### src/rtl/afe_seq_ctl_if.sv
// afe_seq_ctl_if
//   Groups the handshake and pin signals of the AFE readout sequencer.
//   master : acquisition logic / testbench side (drives the requests, reads status and pins)
//   slave  : afe_seq_ctl side (reads the requests, drives status and AFE pins)
//   Requests : ADS_INIT_OK, SAMPLE_EN, FRAME_NUM[7:0], STOP, AFE_STO (unused input pin)
//   Status   : BUSY, FRAME_DONE, CH_VALID, CH_IDX[7:0]
//   AFE pins : AFE_CLK, AFE_INTG, AFE_TFT, AFE_IRST, AFE_SHS, AFE_SHR, AFE_STI, AFE_DF_SM,
//              AFE_PDZ, AFE_NAPZ, AFE_ENTRI, AFE_SMT_MD, AFE_INPUTZ, AFE_PGA[2:0]
interface afe_seq_ctl_if;
   logic       ADS_INIT_OK;
   logic       SAMPLE_EN;
   logic [7:0] FRAME_NUM;
   logic       STOP;
   logic       AFE_STO;
   logic       BUSY;
   logic       FRAME_DONE;
   logic       CH_VALID;
   logic [7:0] CH_IDX;
   logic       AFE_CLK;
   logic       AFE_INTG;
   logic       AFE_TFT;
   logic       AFE_IRST;
   logic       AFE_SHS;
   logic       AFE_SHR;
   logic       AFE_STI;
   logic       AFE_DF_SM;
   logic       AFE_PDZ;
   logic       AFE_NAPZ;
   logic       AFE_ENTRI;
   logic       AFE_SMT_MD;
   logic       AFE_INPUTZ;
   logic [2:0] AFE_PGA;

   modport master (
      output ADS_INIT_OK, SAMPLE_EN, FRAME_NUM, STOP, AFE_STO,
      input  BUSY, FRAME_DONE, CH_VALID, CH_IDX,
      input  AFE_CLK, AFE_INTG, AFE_TFT, AFE_IRST, AFE_SHS, AFE_SHR, AFE_STI, AFE_DF_SM,
      input  AFE_PDZ, AFE_NAPZ, AFE_ENTRI, AFE_SMT_MD, AFE_INPUTZ, AFE_PGA
   );

   modport slave (
      input  ADS_INIT_OK, SAMPLE_EN, FRAME_NUM, STOP, AFE_STO,
      output BUSY, FRAME_DONE, CH_VALID, CH_IDX,
      output AFE_CLK, AFE_INTG, AFE_TFT, AFE_IRST, AFE_SHS, AFE_SHR, AFE_STI, AFE_DF_SM,
      output AFE_PDZ, AFE_NAPZ, AFE_ENTRI, AFE_SMT_MD, AFE_INPUTZ, AFE_PGA
   );
endinterface

### src/rtl/afe_seq_ctl.sv
// afe_seq_ctl
//   Parametrised AFE readout sequencer: IRST/STI -> CLK shift-out -> SHR -> INTG/TFT -> SHS,
//   single, multi-frame or continuous, with a sticky STOP that ends after the current frame.
//   Ports: CLK_100M (system clock), CLK_RST_N (async active-low reset),
//          bus (afe_seq_ctl_if.slave: requests in, status and AFE pins out).
//   Build option: AFE_SEQ_DFSM_EN - when defined, AFE_DF_SM drops low during the TFT window;
//          otherwise AFE_DF_SM is tied high.
//
//   state  | meaning
//   -------+-------------------------------------------------------------
//   IDLE   | waiting for a qualified SAMPLE_EN rising edge
//   IRST   | integrator reset, STI pulse at its start
//   CLK    | CH_NUM AFE_CLK periods, high half first
//   SHR    | reset-level sample pulse, then wait
//   INTG   | integration with TFT window, then INTG-low tail
//   SHS    | signal-level sample pulse, tail; FRAME_DONE on last cycle
module afe_seq_ctl #(
   parameter int CH_NUM      = 64,
   parameter int T_STI       = 5,
   parameter int T_IRST      = 10,
   parameter int T_HALF_CLK  = 65,
   parameter int T_SHR       = 5,
   parameter int T_WAIT_INTG = 100,
   parameter int T_TFT       = 1400,
   parameter int T_INTG      = 1450,
   parameter int T_WAIT_SHS  = 500,
   parameter int T_SHS       = 5,
   parameter int T_END       = 10,
   parameter int CNT_W       = 16
) (
   input logic          CLK_100M,
   input logic          CLK_RST_N,
   afe_seq_ctl_if.slave bus
);
   typedef enum logic [2:0] {S_IDLE, S_IRST, S_CLK, S_SHR, S_INTG, S_SHS} state_t;

   localparam logic [CNT_W-1:0] IRST_LAST = CNT_W'(T_IRST - 1);
   localparam logic [CNT_W-1:0] CLK_LAST  = CNT_W'(2 * T_HALF_CLK - 1);
   localparam logic [CNT_W-1:0] SHR_LAST  = CNT_W'(T_WAIT_INTG - 1);
   localparam logic [CNT_W-1:0] INTG_LAST = CNT_W'(T_INTG + T_WAIT_SHS - 1);
   localparam logic [CNT_W-1:0] SHS_LAST  = CNT_W'(T_SHS + T_END - 1);
   localparam logic [CNT_W-1:0] STI_LEN   = CNT_W'(T_STI);
   localparam logic [CNT_W-1:0] HALF_LEN  = CNT_W'(T_HALF_CLK);
   localparam logic [CNT_W-1:0] SHR_LEN   = CNT_W'(T_SHR);
   localparam logic [CNT_W-1:0] INTG_LEN  = CNT_W'(T_INTG);
   localparam logic [CNT_W-1:0] TFT_LEN   = CNT_W'(T_TFT);
   localparam logic [CNT_W-1:0] SHS_LEN   = CNT_W'(T_SHS);
   localparam logic [7:0]       CH_LAST   = 8'(CH_NUM - 1);

   state_t           state, state_nxt;
   logic [CNT_W-1:0] cnt, cnt_nxt;
   logic [7:0]       ch, ch_nxt;
   logic [7:0]       frames, frames_nxt;
   logic             stop_q, stop_nxt;
   logic             sample_q;
   logic             start;

   logic busy_q, frame_done_q, ch_valid_q, clk_q, intg_q, tft_q, irst_q, shs_q, shr_q, sti_q;
   logic sto_unused;

   assign start      = (state == S_IDLE) && bus.ADS_INIT_OK && bus.SAMPLE_EN && !sample_q;
   assign sto_unused = bus.AFE_STO;

   always_ff @(posedge CLK_100M or negedge CLK_RST_N) begin
      if (!CLK_RST_N) begin
         state    <= S_IDLE;
         cnt      <= '0;
         ch       <= '0;
         frames   <= '0;
         stop_q   <= 1'b0;
         sample_q <= 1'b0;
      end else begin
         state    <= state_nxt;
         cnt      <= cnt_nxt;
         ch       <= ch_nxt;
         frames   <= frames_nxt;
         stop_q   <= stop_nxt;
         sample_q <= bus.SAMPLE_EN;
      end
   end

   always_comb begin
      state_nxt  = state;
      cnt_nxt    = cnt + CNT_W'(1);
      ch_nxt     = ch;
      frames_nxt = frames;
      stop_nxt   = stop_q;
      if (state != S_IDLE && bus.STOP) stop_nxt = 1'b1;
      case (state)
         S_IDLE: begin
            cnt_nxt = '0;
            if (start) begin
               state_nxt  = S_IRST;
               frames_nxt = bus.FRAME_NUM;
               stop_nxt   = 1'b0;
            end
         end
         S_IRST: if (cnt == IRST_LAST) begin
            state_nxt = S_CLK;
            cnt_nxt   = '0;
            ch_nxt    = '0;
         end
         S_CLK: if (cnt == CLK_LAST) begin
            cnt_nxt = '0;
            if (ch == CH_LAST) state_nxt = S_SHR;
            else               ch_nxt    = ch + 8'd1;
         end
         S_SHR: if (cnt == SHR_LAST) begin
            state_nxt = S_INTG;
            cnt_nxt   = '0;
         end
         S_INTG: if (cnt == INTG_LAST) begin
            state_nxt = S_SHS;
            cnt_nxt   = '0;
         end
         S_SHS: if (cnt == SHS_LAST) begin
            cnt_nxt = '0;
            if (frames != 8'd0) frames_nxt = frames - 8'd1;
            // A STOP arriving on the very last cycle still ends the acquisition here.
            if (frames == 8'd1 || stop_q || bus.STOP) begin
               state_nxt = S_IDLE;
               stop_nxt  = 1'b0;
            end else begin
               state_nxt = S_IRST;
            end
         end
         default: begin
            state_nxt = S_IDLE;
            cnt_nxt   = '0;
         end
      endcase
   end

   // Pins are decoded from the next state/count so the registered outputs line up
   // with the state register (start detected in cycle k -> pins high in cycle k+1).
   always_ff @(posedge CLK_100M or negedge CLK_RST_N) begin
      if (!CLK_RST_N) begin
         busy_q       <= 1'b0;
         frame_done_q <= 1'b0;
         ch_valid_q   <= 1'b0;
         clk_q        <= 1'b0;
         intg_q       <= 1'b0;
         tft_q        <= 1'b0;
         irst_q       <= 1'b0;
         shs_q        <= 1'b0;
         shr_q        <= 1'b0;
         sti_q        <= 1'b0;
      end else begin
         busy_q       <= state_nxt != S_IDLE;
         frame_done_q <= (state_nxt == S_SHS) && (cnt_nxt == SHS_LAST);
         ch_valid_q   <= (state_nxt == S_CLK) && (cnt_nxt == '0);
         clk_q        <= (state_nxt == S_CLK) && (cnt_nxt < HALF_LEN);
         intg_q       <= (state_nxt == S_INTG) && (cnt_nxt < INTG_LEN);
         tft_q        <= (state_nxt == S_INTG) && (cnt_nxt < TFT_LEN);
         irst_q       <= state_nxt == S_IRST;
         shs_q        <= (state_nxt == S_SHS) && (cnt_nxt < SHS_LEN);
         shr_q        <= (state_nxt == S_SHR) && (cnt_nxt < SHR_LEN);
         sti_q        <= (state_nxt == S_IRST) && (cnt_nxt < STI_LEN);
      end
   end

`ifdef AFE_SEQ_DFSM_EN
   logic df_q;
   always_ff @(posedge CLK_100M or negedge CLK_RST_N) begin
      if (!CLK_RST_N) df_q <= 1'b1;
      else            df_q <= !((state_nxt == S_INTG) && (cnt_nxt < TFT_LEN));
   end
   assign bus.AFE_DF_SM = df_q;
`else
   assign bus.AFE_DF_SM = 1'b1;
`endif

   assign bus.BUSY       = busy_q;
   assign bus.FRAME_DONE = frame_done_q;
   assign bus.CH_VALID   = ch_valid_q;
   assign bus.CH_IDX     = ch;
   assign bus.AFE_CLK    = clk_q;
   assign bus.AFE_INTG   = intg_q;
   assign bus.AFE_TFT    = tft_q;
   assign bus.AFE_IRST   = irst_q;
   assign bus.AFE_SHS    = shs_q;
   assign bus.AFE_SHR    = shr_q;
   assign bus.AFE_STI    = sti_q;
   assign bus.AFE_PDZ    = 1'b1;
   assign bus.AFE_NAPZ   = 1'b1;
   assign bus.AFE_ENTRI  = 1'b1;
   assign bus.AFE_SMT_MD = 1'b1;
   assign bus.AFE_INPUTZ = 1'b0;
   assign bus.AFE_PGA    = 3'b111;
endmodule

### src/flat_wrapper.sv
// flat-port wrapper written by rule: the top's interface ports become plain ports
module afe_seq_ctl_flat 
#(
   parameter int CH_NUM      = 64,
   parameter int T_STI       = 5,
   parameter int T_IRST      = 10,
   parameter int T_HALF_CLK  = 65,
   parameter int T_SHR       = 5,
   parameter int T_WAIT_INTG = 100,
   parameter int T_TFT       = 1400,
   parameter int T_INTG      = 1450,
   parameter int T_WAIT_SHS  = 500,
   parameter int T_SHS       = 5,
   parameter int T_END       = 10,
   parameter int CNT_W       = 16
)
  (CLK_100M, CLK_RST_N, bus_ADS_INIT_OK, bus_SAMPLE_EN, bus_FRAME_NUM, bus_STOP, bus_AFE_STO, bus_BUSY, bus_FRAME_DONE, bus_CH_VALID, bus_CH_IDX, bus_AFE_CLK, bus_AFE_INTG, bus_AFE_TFT, bus_AFE_IRST, bus_AFE_SHS, bus_AFE_SHR, bus_AFE_STI, bus_AFE_DF_SM, bus_AFE_PDZ, bus_AFE_NAPZ, bus_AFE_ENTRI, bus_AFE_SMT_MD, bus_AFE_INPUTZ, bus_AFE_PGA);
  afe_seq_ctl_if bus_i ();
  input logic CLK_100M;
  input logic CLK_RST_N;
  input wire logic [$bits(bus_i.ADS_INIT_OK)-1:0] bus_ADS_INIT_OK;
  input wire logic [$bits(bus_i.SAMPLE_EN)-1:0] bus_SAMPLE_EN;
  input wire logic [$bits(bus_i.FRAME_NUM)-1:0] bus_FRAME_NUM;
  input wire logic [$bits(bus_i.STOP)-1:0] bus_STOP;
  input wire logic [$bits(bus_i.AFE_STO)-1:0] bus_AFE_STO;
  output wire logic [$bits(bus_i.BUSY)-1:0] bus_BUSY;
  output wire logic [$bits(bus_i.FRAME_DONE)-1:0] bus_FRAME_DONE;
  output wire logic [$bits(bus_i.CH_VALID)-1:0] bus_CH_VALID;
  output wire logic [$bits(bus_i.CH_IDX)-1:0] bus_CH_IDX;
  output wire logic [$bits(bus_i.AFE_CLK)-1:0] bus_AFE_CLK;
  output wire logic [$bits(bus_i.AFE_INTG)-1:0] bus_AFE_INTG;
  output wire logic [$bits(bus_i.AFE_TFT)-1:0] bus_AFE_TFT;
  output wire logic [$bits(bus_i.AFE_IRST)-1:0] bus_AFE_IRST;
  output wire logic [$bits(bus_i.AFE_SHS)-1:0] bus_AFE_SHS;
  output wire logic [$bits(bus_i.AFE_SHR)-1:0] bus_AFE_SHR;
  output wire logic [$bits(bus_i.AFE_STI)-1:0] bus_AFE_STI;
  output wire logic [$bits(bus_i.AFE_DF_SM)-1:0] bus_AFE_DF_SM;
  output wire logic [$bits(bus_i.AFE_PDZ)-1:0] bus_AFE_PDZ;
  output wire logic [$bits(bus_i.AFE_NAPZ)-1:0] bus_AFE_NAPZ;
  output wire logic [$bits(bus_i.AFE_ENTRI)-1:0] bus_AFE_ENTRI;
  output wire logic [$bits(bus_i.AFE_SMT_MD)-1:0] bus_AFE_SMT_MD;
  output wire logic [$bits(bus_i.AFE_INPUTZ)-1:0] bus_AFE_INPUTZ;
  output wire logic [$bits(bus_i.AFE_PGA)-1:0] bus_AFE_PGA;
  assign bus_i.ADS_INIT_OK = bus_ADS_INIT_OK;
  assign bus_i.SAMPLE_EN = bus_SAMPLE_EN;
  assign bus_i.FRAME_NUM = bus_FRAME_NUM;
  assign bus_i.STOP = bus_STOP;
  assign bus_i.AFE_STO = bus_AFE_STO;
  assign bus_BUSY = bus_i.BUSY;
  assign bus_FRAME_DONE = bus_i.FRAME_DONE;
  assign bus_CH_VALID = bus_i.CH_VALID;
  assign bus_CH_IDX = bus_i.CH_IDX;
  assign bus_AFE_CLK = bus_i.AFE_CLK;
  assign bus_AFE_INTG = bus_i.AFE_INTG;
  assign bus_AFE_TFT = bus_i.AFE_TFT;
  assign bus_AFE_IRST = bus_i.AFE_IRST;
  assign bus_AFE_SHS = bus_i.AFE_SHS;
  assign bus_AFE_SHR = bus_i.AFE_SHR;
  assign bus_AFE_STI = bus_i.AFE_STI;
  assign bus_AFE_DF_SM = bus_i.AFE_DF_SM;
  assign bus_AFE_PDZ = bus_i.AFE_PDZ;
  assign bus_AFE_NAPZ = bus_i.AFE_NAPZ;
  assign bus_AFE_ENTRI = bus_i.AFE_ENTRI;
  assign bus_AFE_SMT_MD = bus_i.AFE_SMT_MD;
  assign bus_AFE_INPUTZ = bus_i.AFE_INPUTZ;
  assign bus_AFE_PGA = bus_i.AFE_PGA;
  afe_seq_ctl #(.CH_NUM(CH_NUM), .T_STI(T_STI), .T_IRST(T_IRST), .T_HALF_CLK(T_HALF_CLK), .T_SHR(T_SHR), .T_WAIT_INTG(T_WAIT_INTG), .T_TFT(T_TFT), .T_INTG(T_INTG), .T_WAIT_SHS(T_WAIT_SHS), .T_SHS(T_SHS), .T_END(T_END), .CNT_W(CNT_W)) u_core (.CLK_100M(CLK_100M), .CLK_RST_N(CLK_RST_N), .bus(bus_i));
endmodule
### config.mk
export PLATFORM = asap7
export DESIGN_NAME = afe_seq_ctl_flat
export DESIGN_NICKNAME = d
export VERILOG_FILES = /design/src/rtl/afe_seq_ctl_if.sv /design/src/rtl/afe_seq_ctl.sv /design/src/flat_wrapper.sv
export SDC_FILE = /design/constraint.sdc
export NUM_CORES = 1
export LEC_CHECK = 0
export BUFFER_PORTS_ARGS = -buffer_cell BUFx2_ASAP7_75t_R
export CAP_MARGIN = 30
export CORE_MARGIN = 1.2
export CORE_UTILIZATION = 32
export CORNER = TC
export DETAILED_ROUTE_END_ITERATION = 12
export GPL_TIMING_DRIVEN = 0
export PLACE_DENSITY = 0.57
export SLEW_MARGIN = 0
export SYNTH_ARGS = -nofsm -noshare
export SYNTH_HDL_FRONTEND = slang
export SYNTH_SLANG_ARGS = --single-unit
### constraint.sdc
# times in ps, capacitances in fF
create_clock -name CLK_100M -period 351 [get_ports CLK_100M]
set_input_delay 52.65 -clock CLK_100M [delete_from_list [all_inputs] [get_ports CLK_100M]]
set_output_delay 52.65 -clock CLK_100M [all_outputs]
set_load 1 [all_outputs]
# Word-level counts from Yosys, hierarchy flattened

Index checks and enable logic that the tools add are counted.

Logic and storage cells: 99
Bits of input ports: 14
Bits in registers: 47

Multiplexer cells: 28
$lt $le $gt $ge: 4
Reduce and logical (&&, ||, !) cells: 24
Equal/unequal tests: 24
Add/subtract/negate cells: 3

Operators by type and width:

| cell                                                                           | number |
|---|---|
| 16-bit 2-to-1 mux                                                              | 5 |
| 16-bit case mux with 5 select lines                                            | 1 |
| 16-bit by 4-bit equality test with 1-bit output, second input constant         | 3 |
| 8-bit 2-to-1 mux                                                               | 6 |
| 16-bit by 11-bit less-than comparator with 1-bit output, second input constant | 2 |
| 8-bit case mux with 2 select lines                                             | 2 |
| 3-bit 2-to-1 mux                                                               | 7 |
| 3-bit case mux with 6 select lines                                             | 1 |
| 16-bit by 1-bit adder with 16-bit output, second input constant                | 1 |
| 16-bit by 11-bit equality test with 1-bit output, second input constant        | 1 |
| 16-bit by 7-bit equality test with 1-bit output, second input constant         | 1 |
| 16-bit by 8-bit equality test with 1-bit output, second input constant         | 1 |
| 16-bit zero test                                                               | 1 |
| 16-bit by 3-bit less-than comparator with 1-bit output, second input constant  | 1 |
| 16-bit by 7-bit less-than comparator with 1-bit output, second input constant  | 1 |
| 3-bit by 2-bit equality test with 1-bit output, second input constant          | 4 |
| 3-bit equality test, second input constant                                     | 4 |
| 1-bit logical AND                                                              | 12 |
| 2-bit by 1-bit inequality test with 1-bit output, second input constant        | 5 |
| 8-bit by 1-bit adder with 8-bit output, second input constant                  | 1 |
| 8-bit by 1-bit equality test with 1-bit output, second input constant          | 1 |
| 8-bit by 6-bit equality test with 1-bit output, second input constant          | 1 |
| 4-bit AND reduction                                                            | 2 |
| 8-bit nonzero test                                                             | 1 |
| other kinds (10)                                                               | 18 |

# Longest topological paths before layout

Gate-level depths: netlist of run 1.

Depth after elaboration: 8
Depth in mapped cells: 9

# Least setup slack after synthesis of run 1

OpenSTA, ideal clock, no wires.

Path kind: flip-flop to flip-flop
Start: register u_core.cnt[1]
End: register u_core.clk_q (netlist: u_core.bus.AFE_CLK)
Arrival time: 382.0 ps
Stages on the path, launching flop included: 9
Library setup time: 23.1 ps
Setup slack: -54.0 ps
Required time: 327.9 ps
Buffers on the path: 1
Path through: DFFASRHQNx1 BUFx4f OR5x1 OR5x1 OR5x1 XOR2x2 AND2x4 AOI211x1 AND4x1

Word-level cells in the longest chain between the ends: 5

Ends and longest elaborated chain:

| item                                                             | RTL line           | text |
|---|---|---|
| start: declaration                                               | afe_seq_ctl.sv:51  | `logic [CNT_W-1:0] cnt, cnt_nxt;` |
| start signal: assignment                                         | afe_seq_ctl.sv:74  | `cnt <= cnt_nxt;` |
| 16-bit by 1-bit adder with 16-bit output (tied with other cells) | afe_seq_ctl.sv:84  | `cnt_nxt = cnt + CNT_W'(1);` |
| 16-bit 2-to-1 mux (on tied branches)                             | n/a                |  |
| 16-bit case mux with 5 select lines (*)                          | afe_seq_ctl.sv:89  | `case (state)` |
| net u_core.cnt_nxt[15]                                           | afe_seq_ctl.sv:51  |  |
| 16-bit by 7-bit less-than comparator with 1-bit output (*)       | afe_seq_ctl.sv:152 | `clk_q <= (state_nxt == S_CLK) && (cnt_nxt < HALF_LEN);` |
| 1-bit logical AND (*)                                            | afe_seq_ctl.sv:152 |  |
| end signal: assignment                                           | afe_seq_ctl.sv:152 |  |
| end: declaration                                                 | afe_seq_ctl.sv:58  | `logic busy_q, frame_done_q, ch_valid_q, clk_q, intg_q, tft_q, irst_q, shs_q, shr_q, sti_q;` |

The timed path passes the listed nets; every way through them passes the cells marked *.
A chain may end at the register's enable or synchronous reset.

# Worst setup path after layout of run 1

Start: register u_core.cnt[1]
End: register u_core.tft_q (netlist: u_core.bus.AFE_TFT)

Word-level cells in the longest chain between the ends: 5

Ends and longest elaborated chain:

| item                                                             | RTL line           | text |
|---|---|---|
| 16-bit by 1-bit adder with 16-bit output (tied with other cells) | afe_seq_ctl.sv:84  |  |
| 16-bit 2-to-1 mux (on tied branches)                             | n/a                |  |
| 16-bit case mux with 5 select lines (*)                          | afe_seq_ctl.sv:89  |  |
| net u_core.cnt_nxt[15]                                           | afe_seq_ctl.sv:51  |  |
| 16-bit by 11-bit less-than comparator with 1-bit output (*)      | afe_seq_ctl.sv:154 | `tft_q <= (state_nxt == S_INTG) && (cnt_nxt < TFT_LEN);` |
| 1-bit logical AND (*)                                            | afe_seq_ctl.sv:154 |  |
| end signal: assignment                                           | afe_seq_ctl.sv:154 |  |
| end: declaration                                                 | afe_seq_ctl.sv:58  |  |

Marks and branches as above.

==> impl_metrics.py, run 1 <==
metrics = {
    "outcome": {
        "status": "complete, but fails checks",
        "violations": "setup timing",
    },
    "cts": {
        "cts_tree": "done",
        "cts_buffers": 5,
        "cts_root_buf": "BUFx4",
        "clock-sinks": 47,
        "clk_latency_ps": 59,
        "htreeDepth": 2,
        "clkTransAtPathRegs_ps": 26,
        "cts_buffer_depth": 2,
    },
    "cells_and_area": {
        "regArea_um2": 17.82,
        "final_core_util_pct": 41.58,
        "multi_input_area_um2": 21.35,
        "final_common_cell": "TIEHIx1",
        "drive_gt1_share_pct": 33.18,
        "area_delta_synth_final_pct": 24.25,
        "layout.nets": 438,
        "final_cell_mix": "55 x TIEHIx1, 47 x DFFASRHQNx1, 45 x BUFx2",
        "final_cells": 507,
        "fin_area_um2": 52.44,
        "n_fill_cell": 667,
        "diodes": 0,
    },
    "timing": {
        "rsz0062_at_grt": "yes",
        "tightest_slew_ps": 206.0,
        "finalSetupViolations": 9,
        "slew_headroom_pct": 35.63,
        "clock_skew_ps": 3.578,
        "final.period_utilization_pct": 104.9,
        "max_clock_freq_mhz": 2715,
        "setup_ws_ps": -17.35,
        "final_hold_viol_count": 0,
        "drv_slew": 0,
        "hold_slack_ps": 9.335,
        "fin_crit_ps": 368.4,
    },
    "synthesis": {
        "ys_top_cells_by_area": "DFFASRHQNx1 42%, OR3x1 5.4%, AND3x1 4.6%, AO21x1 4.4%, INVx1 4.4%",
        "synth_top_area_share_pct": 42.21,
        "syn_area_um2": 42.21,
        "synth-seq-cells": 47,
        "netlist_instances": 309,
        "avgSynthCellArea_um2": 0.1366,
        "yosys.area.top_type": "DFFASRHQNx1",
        "synth_ff_type": "DFFASRHQNx1",
        "yosysSeqAreaShare_pct": 42.21,
        "async_flop_share_pct": 100.0,
        "synth_cell_types": 32,
        "ys_warn_count": 1,
    },
    "grt": {
        "track_usage_pct": 5.624,
        "grt_start_max_net_pins": 48,
        "grt_pass1_wl_um": 1410,
        "grt_pass1_vias": 2936,
        "overflow": 0,
    },
    "routing": {
        "drt-vias-per-instance": 6.475,
        "avgRoutedWirePerCell_um": 1.746,
        "drcViolationCount": 0,
        "dr.pass1.iters": 4,
        "ant_nets": 0,
        "drtIter0Drc": 59,
        "routed_wl_um": 885,
        "num_vias": 3283,
    },
    "die": {
        "dieHeight_um": 13.88,
        "die_area_um2": 192.8,
        "start_util_pct": 33.46,
        "die_w_um": 13.88,
        "ios": 41,
        "core_um2": 126.1,
        "row_count": 41,
    },
    "placement": {
        "globalplace.congestion": 0.5760,
        "portBuffers": 30,
        "dp.cells": 475,
        "dp_hpwl_um": 629.3,
        "placed_area_um2": 49.15,
    },
    "critical_path": {
        "slowest_stage": "DFFASRHQNx1",
        "crit_path_cell_trace": "OR5x1 > OR5x1 > OR5x1 > XOR2x2 > AND2x4 > AOI211x1 > BUFx6f > OA211x2",
        "cp.required_ps": 405,
        "path_buf_inv": 1,
        "startpoint_type": "register",
        "slowest_delay_ps": 71,
        "end_kind": "register",
        "worst-setup-path-type": "register to register",
        "cp_common_cell": "OR5x1",
        "path_delay_family": "simple AND/OR/NAND/NOR gates",
        "cp.arrival_ps": 422,
        "cp_max_fo": 8,
    },
    "power_and_ir_drop": {
        "leakagePower_nw": 42.76,
        "max-vdd-ir-drop_uv": 2417,
        "cellPowerDensity_nw_per_um2": 9585,
    },
    "worst_hold_path": {
        "hold_class": "input port to register",
    },
    "flow_run": {
        "max_cap_violations": 0,
    },
}
-- registers in the layout (all words and copies together) (netlist names) --
name / count
u_core.bus.AFE_CLK: 1
u_core.bus.CH_IDX: 8
u_core.bus.FRAME_DONE: 1
u_core.bus.AFE_SHR: 1
u_core.bus.AFE_SHS: 1
u_core.sample_q: 1
u_core.bus.AFE_INTG: 1
u_core.state: 3
u_core.bus.AFE_IRST: 1
u_core.stop_q: 1
u_core.bus.CH_VALID: 1
u_core.bus.AFE_STI: 1
u_core.cnt: 16
u_core.frames: 8
u_core.bus.BUSY: 1
u_core.bus.AFE_TFT: 1
-- per-stage QoR --
step	TNS, ps	worst slack [ps]	power [mW]
finish	-120.2	-17.35	0.5027
global route	-202.5	-25.50	0.5232
CTS	-218.7	-29.31	0.5081
detailed placement	-743.9	-80.61	0.3891
global placement	-739.4	-81.70	0.3875
floorplan	-335.8	-45.96	0.3481
-- power by group --
part           internal (mW)  switching [mW]  total, mW  leakage (nW)
clock network         0.0477          0.0506     0.0982          1.14
registers              0.161          0.0323      0.193          7.25
logic                 0.0982           0.113      0.211          34.4
-- routing by layer --
| metal | vias to the layer above | global-route usage (%) | wire length, µm |
|---|---|---|---|
| M7 | - | 0 | 0 |
| M6 | 0 | 0 | 0 |
| M5 | 0 | 2.154 | 30 |
| M4 | 33 | 1.838 | 82 |
| M3 | 197 | 11.00 | 433 |
| M2 | 1806 | 12.60 | 338 |
| M1 | 1247 | - | - |
-- kinds of logic after synthesis --
logic type | Yosys count | share of synthesized area, %
simple gates | 118 | 26.56
flops | 47 | 42.21
other cells | 2 | 0.2073
buf+inv | 58 | 7.254
compound gates | 71 | 18.83
xor+xnor | 13 | 4.940
-- synthesized netlist by cell type (3+ instances only) --
cell / count
OR4x1: 4
XOR2x2: 3
OAI21x1: 7
OR3x1: 26
OA21x2: 11
BUFx2: 14
NAND2x1: 10
OA211x2: 10
AND4x1: 9
OAI22x1: 3
OR5x1: 7
AND2x2: 17
AND3x1: 22
XNOR2x2: 10
NOR2x1: 11
INVx1: 42
AND5x1: 5
AOI21x1: 12
DFFASRHQNx1: 47
AO21x1: 21
-- layout make-up --
type	count	share of cell area [%]
well taps	82	4.559
clock buffers	8	1.779
inverters	42	3.586
multi-input cells	202	40.70
tie cells	56	4.671
flip-flops and latches	47	33.97
plain buffers	14	2.029
repair buffers	56	8.702
-- final timing paths --
check,depth (start not counted),startpoint,endpoint,slack (ps)
max in group asynchronous,1,CLK_RST_N,u_core.cnt[8],280
max,8,u_core.cnt[1],u_core.bus.AFE_TFT,-17
min in group asynchronous,1,CLK_RST_N,u_core.frames[3],30
min reg2reg,1,u_core.frames[3],u_core.frames[3],61
max reg2reg,8,u_core.cnt[1],u_core.bus.AFE_TFT,-17
min,2,bus_SAMPLE_EN,u_core.sample_q,9
-- timing repair --
| action | in CTS | in global routing |
|---|---|---|
| gates resized for setup | 7 | 4 |
| hold buffers | 1 | 0 |
| endpoints found under the setup margin | 19 | 18 |
| pin swaps | 9 | 7 |
| hold endpoints to repair | 1 | 0 |
| setup buffers | 22 | 3 |
Power figures use the tool's default switching activity.
==> run 2: changes to the inputs <==
CTS_BUF_LIST = BUFx2_ASAP7_75t_R BUFx4_ASAP7_75t_R BUFx8_ASAP7_75t_R   (was unset)
RECOVER_POWER = 25   (was unset)
SKIP_CTS_REPAIR_TIMING = 1   (was unset)
==> run 2 against run 1 <==
Net effect:
- the run still ends with setup timing unresolved
- final area up 1.0%
- utilization rose by 0.42 points
- final cell count up 0.99%
- sequential power about the same
- die area is the same
- sequential share of layout area decreased by 0.34 points
- sequential cell count unchanged
- setup slack got worse by 29 ps
- wire length down 2.0%
- critical path depth is 1 higher
- critical endpoint is now u_core.bus.FRAME_DONE
- largest power group unchanged
- highest routed layer unchanged
==> impl_metrics.py, run 2 (same netlist as run 1, synthesis figures left out) <==
metrics = {
    "timing": {
        "final_hold_viol_count": 0,
        "max_clock_freq_mhz": 2516,
        "fin_crit_ps": 397.4,
        "setup_ws_ps": -46.39,
        "final.period_utilization_pct": 113.2,
        "clock_skew_ps": 3.644,
        "rsz0062_at_grt": "yes",
        "drv_slew": 0,
        "finalSetupViolations": 8,
        "slew_headroom_pct": 35.82,
        "tightest_slew_ps": 205.4,
        "hold_slack_ps": 9.918,
    },
    "routing": {
        "num_vias": 3234,
        "dr.pass1.iters": 4,
        "avgRoutedWirePerCell_um": 1.693,
        "drtIter0Drc": 68,
        "routed_wl_um": 867,
        "drcViolationCount": 0,
        "drt-vias-per-instance": 6.316,
        "ant_nets": 0,
    },
    "cells_and_area": {
        "final_common_cell": "TIEHIx1",
        "top_register": "u_core.cnt",
        "area_delta_synth_final_pct": 25.49,
        "n_fill_cell": 664,
        "diodes": 0,
        "largest_reg_flops": 16,
        "final_core_util_pct": 42.00,
        "layout.nets": 443,
        "final_cell_mix": "55 x TIEHIx1, 47 x DFFASRHQNx1, 45 x BUFx2",
        "drive_gt1_share_pct": 33.95,
        "fin_area_um2": 52.97,
        "final_cells": 512,
    },
    "die": {
        "die_w_um": 13.88,
        "die_area_um2": 192.8,
        "start_util_pct": 33.46,
        "ios": 41,
        "core_um2": 126.1,
        "dieHeight_um": 13.88,
        "row_count": 41,
    },
    "worst_hold_path": {
        "hold_class": "input port to register",
        "min_path_cells": 2,
    },
    "critical_path": {
        "regToRegSetupSlack_ps": -46,
        "startpoint_type": "register",
        "cp.required_ps": 395,
        "endpoint": "u_core.bus.FRAME_DONE",
        "cp_max_fo": 8,
        "crit_path_cell_trace": "BUFx6f > OR5x1 > OR5x1 > OR5x1 > XOR2x2 > AND2x4 > AOI211x1 > BUFx6f > AND4x1",
        "cp_common_cell": "OR5x1",
        "cp.arrival_ps": 442,
        "worst-setup-path-type": "register to register",
        "reg2reg_from": "u_core.cnt[1]",
        "startpoint": "u_core.cnt[1]",
        "slowest_delay_ps": 64,
        "r2r_cells": 9,
        "slowest_stage": "OR5x1",
        "end_kind": "register",
        "rr_endpoint": "u_core.bus.FRAME_DONE",
    },
    "outcome": {
        "violations": "setup timing",
        "status": "complete, but fails checks",
    },
    "cts": {
        "htreeDepth": 2,
        "cts_root_buf": "BUFx4",
        "cts_buffers": 5,
        "cts_tree": "done",
        "clock-sinks": 47,
        "clk_latency_ps": 59,
        "cts_buffer_depth": 2,
        "clkTransAtPathRegs_ps": 26,
    },
    "power_and_ir_drop": {
        "leakagePower_nw": 43.93,
        "max-vdd-ir-drop_uv": 2440,
        "cellPowerDensity_nw_per_um2": 9552,
    },
    "flow_run": {
        "max_cap_violations": 0,
    },
    "placement": {
        "globalplace.congestion": 0.5760,
        "placed_area_um2": 49.15,
        "dp.cells": 475,
        "portBuffers": 30,
        "dp_hpwl_um": 629.3,
        "post-place-ws_ps": -80.61,
    },
    "grt": {
        "grt_start_max_net_pins": 48,
        "grt_pass1_wl_um": 1355,
        "track_usage_pct": 5.408,
        "grt_pass1_vias": 2849,
        "overflow": 0,
    },
}
## run 2: layout make-up
cell class | count | area (µm²) | share of cell area [%]
timing repair buffer | 59 | 4.797 | 9.056
tie | 56 | 2.449 | 4.624
multi-input combinational | 202 | 21.33 | 40.27
buffer | 16 | 1.356 | 2.560
inverter | 42 | 1.895 | 3.578
sequential | 47 | 17.82 | 33.64
clock buffer | 8 | 0.9331 | 1.762
tap | 82 | 2.391 | 4.514
## run 2: worst min path at each step
stage / from / end / slack, ps
after global placement: bus_SAMPLE_EN / u_core.sample_q / 59
final: bus_SAMPLE_EN / u_core.sample_q / 10
after CTS: bus_SAMPLE_EN / u_core.sample_q / -9
after detailed placement: bus_SAMPLE_EN / u_core.sample_q / 60
after floorplan: CLK_RST_N / u_core.bus.AFE_CLK / 31
after global routing: bus_SAMPLE_EN / u_core.sample_q / 5
## run 2: stage by stage
| stage | total power, mW | TNS [ps] |
|---|---|---|
| 6_report | 0.5059 | -355.9 |
| 5_1_grt | 0.5274 | -444.2 |
| 4_1_cts | 0.4870 | -835.2 |
| 3_5_place_dp | 0.3891 | -743.9 |
| 3_3_place_gp | 0.3875 | -739.4 |
| 2_1_floorplan | 0.3481 | -335.8 |
## run 2: per-layer routing
layer,routed length (µm),global-route usage (%)
M7,0,0
M6,0,0
M5,30,2.154
M4,72,1.961
M3,425,10.48
M2,339,11.98
## run 2: critical path: cells and delay by family, from the launching register on
family	cells	cell delay [ps]
XOR/XNOR	1	32
AO/OA/AOI/OAI	1	17
AND/OR/NAND/NOR	5	222
flip-flops	1	63
buffers and inverters	2	46
## run 2: where the power goes
group | switching (mW) | internal, mW
clock network | 0.0504 | 0.0476
registers | 0.0334 | 0.161
logic | 0.112 | 0.102
==> run 3: changes to the inputs <==
GPL_TIMING_DRIVEN = 1   (was 0)
==> run 3 against run 2 <==
Net effect:
- the flow still finishes with violations (setup timing)
- register-to-register slack improved by 38 ps
- setup slack better by 38 ps
- sequential power shrank 4%
- global-route usage increased by 0.22 points
- sequential share of layout area decreased by 0.75 points
- count of clock-buffer cells in the layout down 3
- final cell count rose by 2.1%
- clock power is 19% lower
- utilization is 0.96 points higher
- power shrank 2.5%
- largest cell class unchanged
- largest power group unchanged
==> impl_metrics.py, run 3 (same netlist as run 1, synthesis figures left out) <==
metrics = {
    "cts": {
        "clock-sinks": 47,
        "cts_root_buf": "BUFx4",
        "cts_tree": "done",
        "cts_buffers": 5,
        "clk_latency_ps": 59,
        "htreeDepth": 2,
        "clkTransAtPathRegs_ps": 27,
        "cts_buffer_depth": 2,
    },
    "timing": {
        "final.period_utilization_pct": 102.4,
        "max_clock_freq_mhz": 2782,
        "fin_crit_ps": 359.4,
        "totalNegativeSetupSlack_ps": -36.88,
        "hold_slack_ps": 10.99,
        "setup_ws_ps": -8.406,
        "final_hold_viol_count": 0,
        "rsz0062_at_grt": "yes",
        "drv_slew": 0,
        "finalSetupViolations": 8,
        "clock_skew_ps": 4.465,
        "slew_headroom_pct": 36.32,
        "tightest_slew_ps": 203.8,
    },
    "routing": {
        "dr_wl_m3_um": 434,
        "dr.pass1.iters": 4,
        "ant_nets": 0,
        "drt-vias-per-instance": 6.285,
        "drtIter0Drc": 67,
        "drcViolationCount": 0,
        "routed_wl_um": 881,
        "num_vias": 3287,
        "m4_length_um": 57,
        "wl_m2_um": 357,
        "avgRoutedWirePerCell_um": 1.685,
    },
    "critical_path": {
        "crit_path_cell_trace": "OR3x1 > OR5x1 > OR5x1 > XOR2x2 > AND2x4 > AOI211x1 > BUFx6f > AND4x1",
        "cp.required_ps": 392,
        "slowest_stage": "DFFASRHQNx1",
        "end_kind": "register",
        "cp_max_fo": 8,
        "cp_common_cell": "OR5x1",
        "worst-setup-path-type": "register to register",
        "slowest_delay_ps": 79,
        "cp.arrival_ps": 401,
        "startpoint_type": "register",
    },
    "cells_and_area": {
        "drive_gt1_share_pct": 35.37,
        "final_core_util_pct": 42.95,
        "final_cell_mix": "55 x TIEHIx1, 53 x BUFx3, 47 x DFFASRHQNx1",
        "final_common_cell": "TIEHIx1",
        "regArea_um2": 17.82,
        "layout.nets": 454,
        "diodes": 0,
        "area_delta_synth_final_pct": 28.36,
        "final_cells": 523,
        "fin_area_um2": 54.18,
        "n_fill_cell": 691,
        "multi_input_area_um2": 21.81,
        "largest_reg_flops": 16,
        "top_register": "u_core.cnt",
    },
    "die": {
        "core_um2": 126.1,
        "ios": 41,
        "die_area_um2": 192.8,
        "start_util_pct": 33.46,
        "die_w_um": 13.88,
        "dieHeight_um": 13.88,
        "row_count": 41,
    },
    "placement": {
        "dp_hpwl_um": 686,
        "dp.cells": 507,
        "globalplace.congestion": 0.5799,
        "placed_area_um2": 52.12,
        "post-place-ws_ps": -21.29,
        "portBuffers": 30,
    },
    "worst_hold_path": {
        "hold_class": "input port to register",
    },
    "flow_run": {
        "max_cap_violations": 0,
    },
    "grt": {
        "overflow": 0,
        "grt_start_max_net_pins": 48,
        "track_usage_pct": 5.624,
        "grt_pass1_vias": 3057,
        "grt_pass1_wl_um": 1438,
    },
    "power_and_ir_drop": {
        "leakagePower_nw": 46.24,
        "power_mw": 0.4935,
        "cellPowerDensity_nw_per_um2": 9108,
        "max-vdd-ir-drop_uv": 2492,
    },
    "outcome": {
        "violations": "setup timing",
        "status": "complete, but fails checks",
    },
}
## run 3: cell type report
type	instances	area share, %
Timing Repair Buffer	86	13.27
Sequential cell	47	32.88
Tie cell	56	4.521
Multi-Input combinational cell	202	40.26
Inverter	42	3.391
Clock buffer	5	0.9419
Clock inverter	3	0.3229
Tap cell	82	4.413
## run 3: final timing paths
kind | start | end | slack [ps] | cells past startpoint
setup / recovery | u_core.cnt[8] | u_core.bus.FRAME_DONE | -8 | 8
hold / removal | bus_FRAME_NUM[4] | u_core.frames[4] | 11 | 3
setup reg to reg | u_core.cnt[8] | u_core.bus.FRAME_DONE | -8 | 8
hold reg to reg | u_core.frames[3] | u_core.frames[3] | 60 | 1
max in group asynchronous | CLK_RST_N | u_core.cnt[0] | 281 | 1
min in group asynchronous | CLK_RST_N | u_core.frames[3] | 31 | 1
## run 3: per-layer routing
metal  vias to the layer above  part of all wire [%]  global-route usage (%)
M1                        1278                     -                       -
M2                        1810                    41                   12.71
M3                         161                    49                   11.29
M4                          38                   6.5                   1.634
M5                           0                   3.6                   1.856
M6                           0                     0                       0
M7                           -                     0                       0
## run 3: critical path: cells and delay by family (launching register included)
family                 cells  cell delay [ps]
buffers and inverters      1               23
AO/OA/AOI/OAI              1               16
XOR/XNOR                   1               31
flip-flops                 1               79
AND/OR/NAND/NOR            5              192
## run 3: power breakdown
part	switching (mW)	internal, mW
Clock	0.0515	0.0282
Sequential	0.0253	0.161
Combinational	0.120	0.108
